File: src/rtl/rtc_bus_arbiter.sv
// rtc_bus_arbiter
// Shares the RTC address/control bus between the initialisation sequencer,
// the set-time write machine and the display-refresh read sequencer.
// One owner at a time, each ownership bounded by HOLD_MAX cycles, and a
// GAP_CYCLES turnaround between owners.
//
// Ports:
//   clk                         system clock, rising edge
//   reset                       synchronous reset, active-low
//   req_init / req_wr / req_rd  bus requests
//   addr_init / addr_wr / addr_rd  per-requester address
//   gnt_init / gnt_wr / gnt_rd  one-hot (or zero) grants
//   bus_addr                    registered address of the current owner
//   bus_wr                      1 = write cycle (owner init or wr)
//   bus_busy                    1 while in OWN or GAP
//   timeout                     one-cycle pulse on a forced release
//
// Optional feature macro: ROUND_ROBIN_EN
//   defined   : wr/rd ties go to whichever was not granted most recently
//   undefined : fixed priority init > wr > rd

module rtc_bus_arbiter #(
  parameter logic [11:0] HOLD_MAX   = 12'h04a,
  parameter int          GAP_CYCLES = 4,
  parameter int          ADDR_W     = 8
) (
  input  logic              clk,
  input  logic              reset,
  input  logic              req_init,
  input  logic              req_wr,
  input  logic              req_rd,
  input  logic [ADDR_W-1:0] addr_init,
  input  logic [ADDR_W-1:0] addr_wr,
  input  logic [ADDR_W-1:0] addr_rd,
  output logic              gnt_init,
  output logic              gnt_wr,
  output logic              gnt_rd,
  output logic [ADDR_W-1:0] bus_addr,
  output logic              bus_wr,
  output logic              bus_busy,
  output logic              timeout
);

  localparam int GAP_W = $clog2(GAP_CYCLES + 1);

  typedef enum logic [1:0] {IDLE, OWN, GAP} state_t;
  typedef enum logic [1:0] {SRC_INIT = 2'd0, SRC_WR = 2'd1, SRC_RD = 2'd2} src_t;

  state_t              state_reg, state_next;
  src_t                owner_reg, owner_next;
  src_t                winner;
  logic [11:0]         hold_cnt_reg, hold_cnt_next;
  logic [GAP_W-1:0]    gap_cnt_reg, gap_cnt_next;
  logic [2:0]          lock_reg, lock_next;
  logic [2:0]          gnt_reg, gnt_next;
  logic [ADDR_W-1:0]   bus_addr_reg, bus_addr_next;
  logic                bus_wr_reg, bus_wr_next;
  logic                bus_busy_reg, bus_busy_next;
  logic                timeout_reg, timeout_next;
  logic [2:0]          req_vec;
  logic [2:0]          elig;
  logic [ADDR_W-1:0]   owner_addr;
`ifdef ROUND_ROBIN_EN
  logic                last_wr_reg, last_wr_next;
`endif

  // Bit order everywhere: [0]=init, [1]=wr, [2]=rd.
  assign req_vec = {req_rd, req_wr, req_init};
  // A locked-out requester stays ineligible until it drops its request.
  assign elig    = req_vec & ~lock_reg;

  always_comb begin
    owner_addr = addr_init;
    case (owner_reg)
      SRC_WR:  owner_addr = addr_wr;
      SRC_RD:  owner_addr = addr_rd;
      default: owner_addr = addr_init;
    endcase
  end

  // Winner selection; init always dominates, wr/rd tie policy is configurable.
  always_comb begin
    winner = SRC_RD;
    if (elig[0]) begin
      winner = SRC_INIT;
    end else if (elig[1] && elig[2]) begin
`ifdef ROUND_ROBIN_EN
      winner = last_wr_reg ? SRC_RD : SRC_WR;
`else
      winner = SRC_WR;
`endif
    end else if (elig[1]) begin
      winner = SRC_WR;
    end
  end

  always_comb begin
    state_next    = state_reg;
    owner_next    = owner_reg;
    hold_cnt_next = hold_cnt_reg;
    gap_cnt_next  = gap_cnt_reg;
    gnt_next      = gnt_reg;
    bus_addr_next = bus_addr_reg;
    bus_wr_next   = bus_wr_reg;
    bus_busy_next = bus_busy_reg;
    timeout_next  = 1'b0;
`ifdef ROUND_ROBIN_EN
    last_wr_next  = last_wr_reg;
`endif
    // Lockout clears on any edge where the request is low.
    for (int i = 0; i < 3; i++) begin
      lock_next[i] = req_vec[i] & lock_reg[i];
    end

    case (state_reg)
      IDLE: begin
        if (|elig) begin
          state_next    = OWN;
          owner_next    = winner;
          hold_cnt_next = 12'd1;
          gnt_next      = 3'(1) << winner;
          bus_busy_next = 1'b1;
`ifdef ROUND_ROBIN_EN
          if (winner == SRC_WR) last_wr_next = 1'b1;
          if (winner == SRC_RD) last_wr_next = 1'b0;
`endif
        end
      end

      OWN: begin
        if (!req_vec[owner_reg] || hold_cnt_reg == HOLD_MAX) begin
          // Request low wins over the hold limit: that is a normal release.
          state_next    = GAP;
          gap_cnt_next  = GAP_W'(1);
          gnt_next      = 3'b000;
          bus_addr_next = '0;
          bus_wr_next   = 1'b0;
          if (req_vec[owner_reg]) begin
            timeout_next = 1'b1;
            for (int i = 0; i < 3; i++) begin
              if (owner_reg == src_t'(i)) lock_next[i] = 1'b1;
            end
          end
        end else begin
          hold_cnt_next = hold_cnt_reg + 12'd1;
          bus_addr_next = owner_addr;
          bus_wr_next   = (owner_reg != SRC_RD);
        end
      end

      GAP: begin
        if (gap_cnt_reg == GAP_W'(GAP_CYCLES)) begin
          state_next    = IDLE;
          bus_busy_next = 1'b0;
        end else begin
          gap_cnt_next = gap_cnt_reg + GAP_W'(1);
        end
      end

      default: begin
        state_next    = IDLE;
        gnt_next      = 3'b000;
        bus_addr_next = '0;
        bus_wr_next   = 1'b0;
        bus_busy_next = 1'b0;
      end
    endcase
  end

  always_ff @(posedge clk) begin
    if (!reset) begin
      state_reg    <= IDLE;
      owner_reg    <= SRC_INIT;
      hold_cnt_reg <= '0;
      gap_cnt_reg  <= '0;
      lock_reg     <= '0;
      gnt_reg      <= '0;
      bus_addr_reg <= '0;
      bus_wr_reg   <= 1'b0;
      bus_busy_reg <= 1'b0;
      timeout_reg  <= 1'b0;
`ifdef ROUND_ROBIN_EN
      last_wr_reg  <= 1'b0;
`endif
    end else begin
      state_reg    <= state_next;
      owner_reg    <= owner_next;
      hold_cnt_reg <= hold_cnt_next;
      gap_cnt_reg  <= gap_cnt_next;
      lock_reg     <= lock_next;
      gnt_reg      <= gnt_next;
      bus_addr_reg <= bus_addr_next;
      bus_wr_reg   <= bus_wr_next;
      bus_busy_reg <= bus_busy_next;
      timeout_reg  <= timeout_next;
`ifdef ROUND_ROBIN_EN
      last_wr_reg  <= last_wr_next;
`endif
    end
  end

  assign gnt_init = gnt_reg[0];
  assign gnt_wr   = gnt_reg[1];
  assign gnt_rd   = gnt_reg[2];
  assign bus_addr = bus_addr_reg;
  assign bus_wr   = bus_wr_reg;
  assign bus_busy = bus_busy_reg;
  assign timeout  = timeout_reg;

endmodule

File: config.mk
export PLATFORM = asap7
export DESIGN_NAME = rtc_bus_arbiter
export DESIGN_NICKNAME = d
export VERILOG_FILES = /design/src/rtl/rtc_bus_arbiter.sv
export SDC_FILE = /design/constraint.sdc
export NUM_CORES = 1
export LEC_CHECK = 0
export ABC_AREA = 1
export BUFFER_PORTS_ARGS = -buffer_cell BUFx2_ASAP7_75t_R
export CAP_MARGIN = 10
export CORE_UTILIZATION = 45
export CORNER = TC
export CTS_CLUSTER_DIAMETER = 50
export DETAILED_ROUTE_END_ITERATION = 8
export GPL_TIMING_DRIVEN = 0
export MAX_ROUTING_LAYER = M5
export PLACE_DENSITY = 0.7
export SYNTH_ARGS = -nofsm -noshare
export SYNTH_HDL_FRONTEND = slang
export SYNTH_SLANG_ARGS = --single-unit
File: constraint.sdc
# times in ps, capacitances in fF
create_clock -name clk -period 700 [get_ports clk]
set_clock_uncertainty 5 [all_clocks]
set_input_delay 105 -clock clk [delete_from_list [all_inputs] [get_ports clk]]
set_output_delay 105 -clock clk [all_outputs]
set_load 2 [all_outputs]
==> run_results.csv, run 1 <==
group,metric,value,unit
outcome,status,"finished clean",
timing,finalSetupViolCount,0,
routing,drt-initial-drc-count,38,
timing,post-route-min-period,288,ps
timing,setup_ws,412,ps
clock_tree,cts_buffers,5,
place,gp_congestion,0.574,
cells_and_area,fill_cells,417,
worst_setup_path,arrival,320,ps
power_and_ir_drop,p_seq_share,47.0,%
die,dieHeight,10.7,um
min_path,hp-start,"lock_reg[0]$_SDFF_PN0_",
worst_setup_path,crit_fanout,10,
cells_and_area,diodes,0,
worst_setup_path,r2r_start,"hold_cnt_reg[6]$_SDFFE_PN0P_",
synth,yosysWarnings,1,
grt,first_global_vias,2514,
die,die_w,10.7,um
power_and_ir_drop,p_per_area,3660,nW/um^2
timing,tns,0,ps
routing,wl_per_cell,1.54,um
synth,async_flop_share,0,%
worst_setup_path,reg2reg_slack,412,ps
routing,antenna_left,0,
timing,fin_crit_sh,41.1,%
place,dp.final_hpwl,487,um
die,ios,43,
power_and_ir_drop,intPower,93.9,uW
clock_tree,clk_pin_slew,34,ps
synth,ys.flop_type,"DFFHQNx1",
power_and_ir_drop,power_frac_clock,22.0,%
timing,worst_slew_pin_slew,72.2,ps
cells_and_area,area_delta_synth_final,16.1,%
place,pre_cts_ws,364,ps
worst_setup_path,setup.worst_path.end_class,"register",
timing,rsz0062_at_grt,"false",
worst_setup_path,rr_endpoint,"hold_cnt_reg[9]$_SDFFE_PN0P_",
synth,syn_inst,288,
clock_tree,h-tree-depth,2,
clock_tree,cts_setup_buffers,0,
synth,ys_types,28,
clock_tree,cts.sinks,36,
worst_setup_path,crit_type,"register to register",
power_and_ir_drop,p_leak,0.0331,uW
die,dieArea,115,sq um
synth,avgSynthCellArea,0.119,sq um
timing,hold_violations,0,
clock_tree,cts_tree,"done",
routing,via_per_inst,6.10,
die,coreArea,75.1,sq um
synth,synth.cell_area,34.3,sq um
worst_setup_path,worstSetupStartpointType,"register",
synth,syn_nets,317,
clock_tree,cts_resized,0,
power_and_ir_drop,ir_drop,0.00124,V
timing,fmax,3470,MHz
die,rows,32,
clock_tree,clk-insertion-delay-late,52,ps
power_and_ir_drop,p_switching,52.1,uW
flow_run,maxCapViolations,0,
routing,dr.pass1.iters,3,
clock_tree,cts-root-buf,"BUFx2",
min_path,worstHoldPathType,"register to register",
synth,synth_seq_area_share,30.6,%
cells_and_area,layout-drive-gt1-share,24.6,%
min_path,whs_endpoint,"lock_reg[0]$_SDFF_PN0_",
synth,ys_seq_elements,36,
timing,slew_headroom,77.4,%
worst_setup_path,r2r_cells,8,
grt,grt_max_degree,11,
worst_setup_path,required,732,ps
place,io_buffers,42,
power_and_ir_drop,combPwrFrac,31.0,%
timing,final_max_slew_viol_count,0,
die,initial_core_util,45.7,%
routing,vias,2445,
cells_and_area,layout.nets,366,
cells_and_area,largest_reg_flops,12,
grt,gr-total-overflow,0,
routing,post-route-drc-count,0,
grt,groute.usage.overall,9.12,%
grt,grt_pass1_wl,1.02,mm
clock_tree,clockBufferDepth,2,
min_path,hold_depth,1,
power_and_ir_drop,switching_share,35.7,%
routing,wl,617,um
clock_tree,ctsHoldBuffers,0,
## placed cells by master, fill, tap and decap left out, types with 3 or more instances in the layout
| cell type | instances |
|---|---|
| AND2x2 | 8 |
| AND3x1 | 13 |
| AO21x1 | 14 |
| AO221x1 | 8 |
| AOI21x1 | 33 |
| BUFx2 | 54 |
| DFFHQNx1 | 36 |
| INVx1 | 42 |
| INVx2 | 4 |
| NAND2x1 | 50 |
| NAND3x1 | 16 |
| NOR2x1 | 24 |
| OA21x2 | 3 |
| OAI21x1 | 9 |
| OR3x1 | 4 |
| XOR2x2 | 3 |
## layout make-up
cell class                      instances  area [sq um]  area share, %
Buffer                                 10         0.889           2.23
Inverter                               47          2.14           5.38
Tap cell                               64          1.87           4.68
Sequential cell                        36          10.5           26.3
Timing Repair Buffer                   42          3.06           7.68
Multi-Input combinational cell        195          20.8           52.2
Clock buffer                            7         0.598           1.50
## layer usage
layer  track usage [%]  vias up  wire length (um)
M4                1.76       40                24
M7                   -        -                 0
M2                15.5     1291               254
M5                2.39        0                39
M6                   -        0                 0
M1                   -     1031                 -
M3                14.4       83               298
## worst max-delay path, stage by stage (launching register included)
cell,delay (ps)
DFFHQNx1,72
INVx2,21
NAND2x1,17
NOR2x1,16
NAND3x1,30
NAND3x2,32
NAND2x2,45
NAND2x1,18
AOI21x1,14
## synthesized netlist by cell type (2+ instances only)
master,count,area (sq um)
NAND2x1,50,4.37
INVx1,42,1.84
DFFHQNx1,36,10.5
AOI21x1,33,3.85
NOR2x1,24,2.10
NAND3x1,16,2.57
AO21x1,14,1.22
AND3x1,13,1.14
OAI21x1,9,1.05
AND2x2,8,0.700
AO221x1,8,1.17
BUFx2,7,0.510
INVx2,4,0.233
OR3x1,4,0.350
OA21x2,3,0.306
XOR2x2,3,0.481
BUFx6f,2,0.292
OR4x1,2,0.204
## through the flow
step	area (sq um)	power [uW]	instances	hold slack, ps	utilization (%)
global placement	39.2	117	394	51.9	52.3
CTS	39.8	147	401	50.7	53.0
floorplan	34.3	107	288	49.2	-
global route	39.8	151	401	52.4	53.0
finish	39.8	146	401	50.5	53.0
detailed placement	39.2	117	394	51.7	52.3
## worst max path at each step
stage,startpoint,end,slack [ps],cells past startpoint
final,hold_cnt_reg[6]$_SDFFE_PN0P_,hold_cnt_reg[9]$_SDFFE_PN0P_,412,8
after global routing,hold_cnt_reg[1]$_SDFFE_PN0P_,hold_cnt_reg[7]$_SDFFE_PN0P_,400,8
after CTS,hold_cnt_reg[1]$_SDFFE_PN0P_,bus_addr[5]$_SDFFE_PN0N_,414,9
after detailed placement,req_init,hold_cnt_reg[4]$_SDFFE_PN0P_,364,8
after global placement,req_init,hold_cnt_reg[4]$_SDFFE_PN0P_,367,8
after floorplan,req_init,hold_cnt_reg[0]$_SDFFE_PN0P_,410,7
## power groups by stage
stage          sequential, uW  clock, uW  combinational (uW)
6_report                 68.6       32.1                45.3
5_1_grt                  68.8       34.5                47.5
4_1_cts                  68.6       32.7                45.5
3_5_place_dp             71.4          0                45.4
3_3_place_gp             71.3          0                45.3
2_1_floorplan            71.1          0                36.2
## cells by family (layout without fill, tap and decap cells)
| group | count (synthesis) | count (layout) | synth area share (%) |
|---|---|---|---|
| AOI/OAI and AO/OA | 71 | 71 | 23.7 |
| DFF | 36 | 36 | 30.6 |
| xor gates and xnor gates | 3 | 3 | 1.40 |
| buffers and inverters | 57 | 106 | 8.84 |
| and+or+nand+nor | 121 | 121 | 35.5 |
Note: power is estimated with default switching activity, not from simulation.
==> run 2: changes to the inputs <==
- clock period: 700 -> 280 ps (I/O delays scaled with it)
==> run 2 against run 1 <==
  * Flip-flop and latch count unchanged
  * Via count up 1.2%
  * Cell area up 3.6%
  * Sequential share of layout area down 0.84 points
  * Non-clock buffer count up 12
  * Utilization up 1.9 points
  * Highest routed layer unchanged
==> run_results.csv, run 2 (same netlist as run 1, synthesis figures left out) <==
group,metric,value,unit
min_path,worstHoldPathType,"input port to register",
cells_and_area,layout_commonest_cell,"BUFx2",
timing,finalSetupViolCount,0,
cells_and_area,fill_cells,412,
grt,gr-total-overflow,0,
grt,m4_usage,1.76,%
die,dieArea,115,sq um
worst_setup_path,r2r_cells,9,
worst_setup_path,crit_slowest_cell,"DFFHQNx1",
timing,post-route-min-period,273,ps
timing,whs,3.99,ps
routing,wl,632,um
cells_and_area,layout-drive-gt1-share,29.1,%
cells_and_area,largest_reg_flops,12,
place,gp_congestion,0.574,
timing,fin_crit_sh,97.3,%
clock_tree,cts_tree,"done",
worst_setup_path,cp_top_family,"buffers and inverters",
place,dp.final_hpwl,487,um
routing,drt-initial-drc-count,35,
clock_tree,cts_buffers,5,
clock_tree,cts.sinks,36,
worst_setup_path,worstSetupStartpointType,"register",
routing,post-route-drc-count,0,
timing,hold_violations,0,
clock_tree,ctsHoldBuffers,0,
cells_and_area,multi_input_area,21.1,sq um
worst_setup_path,cpMostUsedCell,"BUFx6f",
worst_setup_path,required,313,ps
grt,grt.m2_usage,15.5,%
cells_and_area,ff_latch_area,10.5,sq um
grt,groute.usage.overall,9.13,%
cells_and_area,final_cells,414,
grt,grt_max_degree,11,
timing,tns,0,ps
timing,worst_slew_pin_slew,78.3,ps
worst_setup_path,cp.depth,9,
die,initial_core_util,45.7,%
grt,grt_pass1_wl,1.02,mm
routing,via_per_inst,5.98,
grt,use_m3,14.5,%
place,io_buffers,42,
clock_tree,clk_pin_slew,32,ps
routing,antenna_left,0,
clock_tree,cts-root-buf,"BUFx2",
worst_setup_path,setup.worst_path.end_class,"register",
die,ios,43,
power_and_ir_drop,p_per_area,9070,nW/um^2
worst_setup_path,crit_type,"register to register",
flow_run,maxCapViolations,0,
min_path,hold_depth,3,
place,place_inst,394,
clock_tree,clk-insertion-delay-late,53,ps
die,die_w,10.7,um
grt,grt-busiest-layer,"M2",
worst_setup_path,crit_path_cell_trace,"BUFx6f > NAND2x1 > OAI21x1 > AO21x2 > NAND3x2 > BUFx6f > BUFx6f > NAND3x1 > AOI21x1",
die,coreArea,75.1,sq um
worst_setup_path,arrival,305,ps
timing,slew_headroom,75.5,%
outcome,status,"finished clean",
timing,fmax,3670,MHz
cells_and_area,layout_common_cells,"55 x BUFx2, 50 x NAND2x1, 40 x INVx1",
routing,wl_per_cell,1.53,um
worst_setup_path,cpPeakStageDelay,58,ps
clock_tree,clockBufferDepth,2,
cells_and_area,diodes,0,
cells_and_area,area_delta_synth_final,20.3,%
timing,final_max_slew_viol_count,0,
routing,vias,2474,
grt,first_global_vias,2519,
routing,dr.pass1.iters,4,
power_and_ir_drop,ir_drop,0.00296,V
cells_and_area,layout.nets,379,
power_and_ir_drop,p_leak,0.0358,uW
clock_tree,h-tree-depth,2,
die,rows,32,
worst_setup_path,crit_buf_inv,3,
die,dieHeight,10.7,um
worst_setup_path,crit_fanout,10,
run 2: cell count changes in the layout (fill, tap and decap cells not counted), moves of 2 or more:
cell,previous run,this run
BUFx3,1,11
DFFHQNx1,36,34
INVx1,42,40
NOR2x1,24,22
DFFHQNx2,0,2
NOR2x2,1,3
run 2: final timing paths:
path	start	to	slack, ps
setup / recovery	owner_reg[0]$_SDFFE_PN0P_	hold_cnt_reg[2]$_SDFFE_PN0P_	7
hold / removal	req_rd	lock_reg[2]$_SDFF_PN0_	4
setup reg to reg	owner_reg[0]$_SDFFE_PN0P_	hold_cnt_reg[2]$_SDFFE_PN0P_	7
hold reg to reg	lock_reg[0]$_SDFF_PN0_	lock_reg[0]$_SDFF_PN0_	51
run 2: final cells by class:
cell class              instances  area share (%)
inverters                      47            5.30
well taps                      64            4.52
flip-flops and latches         36            25.5
plain buffers                  10            2.15
repair buffers                 54            10.1
clock buffers                   7            1.45
multi-input cells             196            51.0
run 2: repair_timing:
action                                  CTS  global route
resized for setup                         1             7
cloned                                    0             1
pin swaps                                 0             5
endpoints found under the setup margin   21            25
setup buffers                             3             9
run 2: per-stage QoR:
step	instance area (sq um)	worst slack (ps)	utilization, %	power [uW]
global placement	39.2	-1.93	52.3	291
floorplan	34.3	15.0	-	268
CTS	40.1	0.572	53.4	368
detailed placement	39.2	-2.00	52.3	292
finish	41.3	7.44	54.9	375
global route	41.3	-1.65	54.9	387
run 2: worst min-delay path: cells and delay by family:
kind,cells,cell delay (ps)
simple gates,1,9
buf+inv,1,18
compound gates,1,11
run 2: report_power, final:
group	internal [uW]	total, uW	switching [uW]	leakage (uW)
logic	44.4	122	77.9	0.0271
registers	165	172	6.67	0.00807
clock network	31.2	80.4	49.1	0.000614
total	241	375	134	0.0358
run 2: per-layer routing:
metal,up-vias,routed length (um)
M3,96,304
M6,0,0
M4,42,27
M7,-,0
M5,0,39
M2,1278,260
M1,1058,-
==> run 3: changes to the inputs <==
- PLACE_DENSITY: 0.7 -> unset
- PLACE_DENSITY_LB_ADDON: unset -> 0.3
==> run 3 against run 2 <==
  * Cell count did not move
  * Via count rose by 0.85%
  * Combinational power barely moved
==> run_results.csv, run 3 (same netlist as run 1, synthesis figures left out) <==
group,metric,value,unit
outcome,status,"finished clean",
power_and_ir_drop,p_switching,135,uW
place,dp.final_hpwl,486,um
grt,gr-total-overflow,0,
power_and_ir_drop,p_per_area,9140,nW/um^2
routing,wl_m3,308,um
cells_and_area,multi_input_area,20.8,sq um
die,coreArea,75.1,sq um
routing,dr.pass1.iters,4,
place,pre_cts_ws,-5.10,ps
power_and_ir_drop,ir_drop,0.00240,V
routing,drt-initial-drc-count,38,
worst_setup_path,r2r_start,"hold_cnt_reg[1]$_SDFFE_PN0P_",
cells_and_area,diodes,0,
power_and_ir_drop,p_leak,0.0354,uW
worst_setup_path,worstSetupStartpointType,"register",
timing,fin_crit_sh,96.4,%
timing,finalSetupViolCount,0,
cells_and_area,ff_latch_area,10.5,sq um
power_and_ir_drop,intPower,240,uW
clock_tree,cts-root-buf,"BUFx2",
cells_and_area,layout.nets,378,
die,rows,32,
timing,worst_slew_pin_slew,71.4,ps
worst_setup_path,cpPeakStageDelay,67,ps
cells_and_area,area_delta_synth_final,19.5,%
cells_and_area,fill_cells,419,
power_and_ir_drop,combPwrFrac,31.7,%
min_path,whs_endpoint,"lock_reg[1]$_SDFF_PN0_",
routing,antenna_left,0,
cells_and_area,final_cells,414,
min_path,hp-start,"req_wr",
clock_tree,clk-insertion-delay-late,54,ps
clock_tree,cts_buffers,5,
die,initial_core_util,45.7,%
worst_setup_path,r2r_cells,8,
min_path,hold_depth,3,
cells_and_area,largest_reg_flops,12,
routing,post-route-drc-count,0,
worst_setup_path,crit_buf_inv,1,
timing,hold_violations,0,
timing,setup_ws,10.1,ps
min_path,worstHoldPathType,"input port to register",
timing,rsz0062_at_grt,"false",
grt,groute.usage.overall,9.42,%
worst_setup_path,crit_path_cell_trace,"BUFx3 > NOR2x1 > NAND3x1 > NOR2x1 > NAND2x1 > AND3x1 > NAND2x1 > AOI21x1",
worst_setup_path,arrival,304,ps
place,place_inst,394,
clock_tree,clockBufferDepth,2,
worst_setup_path,required,315,ps
grt,first_global_vias,2514,
worst_setup_path,crit_type,"register to register",
routing,dr_wl_m4,32,um
clock_tree,clk_pin_slew,34,ps
clock_tree,h-tree-depth,2,
grt,grt_pass1_wl,1.06,mm
worst_setup_path,setup.worst_path.end_class,"register",
die,dieHeight,10.7,um
power_and_ir_drop,power_frac_clock,22.7,%
die,die_w,10.7,um
worst_setup_path,rr_endpoint,"hold_cnt_reg[9]$_SDFFE_PN0P_",
timing,tns,0,ps
place,gp_congestion,0.557,
routing,wl,635,um
die,dieArea,115,sq um
worst_setup_path,crit_slowest_cell,"DFFHQNx1",
routing,top_layer_used,"M5",
timing,fmax,3710,MHz
power_and_ir_drop,switching_share,36.0,%
routing,wl_m2,256,um
routing,wl_per_cell,1.53,um
grt,grt_max_degree,12,
cells_and_area,layout-drive-gt1-share,28.0,%
clock_tree,cts.sinks,36,
cells_and_area,layout_commonest_cell,"BUFx2",
routing,vias,2495,
cells_and_area,layout_common_cells,"53 x BUFx2, 50 x NAND2x1, 41 x INVx1",
worst_setup_path,cp_top_family,"simple AND/OR/NAND/NOR gates",
flow_run,maxCapViolations,0,
die,ios,43,
worst_setup_path,reg2reg_slack,10,ps
worst_setup_path,crit_fanout,4,
timing,slew_headroom,77.7,%
place,io_buffers,42,
timing,final_max_slew_viol_count,0,
timing,post-route-min-period,270,ps
routing,via_per_inst,6.03,
power_and_ir_drop,finalPower,375,uW
clock_tree,cts_tree,"done",
power_and_ir_drop,p_seq_share,45.6,%
-- run 3: cell types whose count changed in the layout (fill, tap and decap cells not counted), sizes merged --
cell and change:
INV +1, NAND2 -1
-- run 3: layout make-up --
cell class / instances / area share (%)
plain buffers: 10 / 2.24
multi-input cells: 195 / 50.7
clock inverters: 1 / 0.178
clock buffers: 7 / 1.46
repair buffers: 54 / 9.99
well taps: 64 / 4.55
inverters: 47 / 5.26
flip-flops and latches: 36 / 25.6
-- run 3: what timing repair did --
item,in CTS,in global routing
hold buffers,0,1
pin swaps,2,2
setup buffers,11,0
endpoints found under the setup margin,25,21
hold endpoints to repair,0,1
gates resized for setup,2,2
-- run 3: worst reg2reg max path, stage delays in order, from the launching register on --
cell      delay, ps
DFFHQNx1         67
BUFx3            25
NOR2x1           21
NAND3x1          37
NOR2x1           33
NAND2x1          17
AND3x1           28
NAND2x1          12
AOI21x1          14
-- run 3: how the worst max path moves through the flow --
stage	from	to	slack, ps	depth (start not counted)
floorplan	hold_cnt_reg[1]$_SDFFE_PN0P_	gnt_reg[0]$_SDFFE_PN0P_	15	9
global placement	hold_cnt_reg[1]$_SDFFE_PN0P_	gnt_reg[1]$_SDFFE_PN0P_	-2	9
detailed placement	hold_cnt_reg[1]$_SDFFE_PN0P_	gap_cnt_reg[1]$_SDFFE_PN0P_	-5	8
CTS	hold_cnt_reg[2]$_SDFFE_PN0P_	bus_addr[6]$_SDFFE_PN0N_	6	8
global route	hold_cnt_reg[6]$_SDFFE_PN0P_	bus_addr[2]$_SDFFE_PN0N_	0.6	9
finish	hold_cnt_reg[1]$_SDFFE_PN0P_	hold_cnt_reg[9]$_SDFFE_PN0P_	10	8
-- run 3: layer usage --
metal  up-vias  GRT usage (%)
M7           -              -
M6           0              -
M5           0           2.35
M4          40           1.90
M3          87           14.9
M2        1312           16.0
M1        1056              -
-- run 3: power groups by stage --
stage | sequential, uW | clock [uW] | combinational [uW]
detailed placement | 179 | 0 | 114
global placement | 178 | 0 | 113
finish | 171 | 85.2 | 119
floorplan | 178 | 0 | 90.5
CTS | 171 | 86.6 | 119
global route | 172 | 90.2 | 125
-- run 3: metrics by stage --
stage	cell area, sq um	util, %	hold slack [ps]
6_report	41.0	54.6	5.29
3_5_place_dp	39.2	52.3	51.6
4_1_cts	40.9	54.5	1.24
3_3_place_gp	39.2	52.3	50.8
2_1_floorplan	34.3	-	39.6
5_1_grt	41.0	54.6	2.10
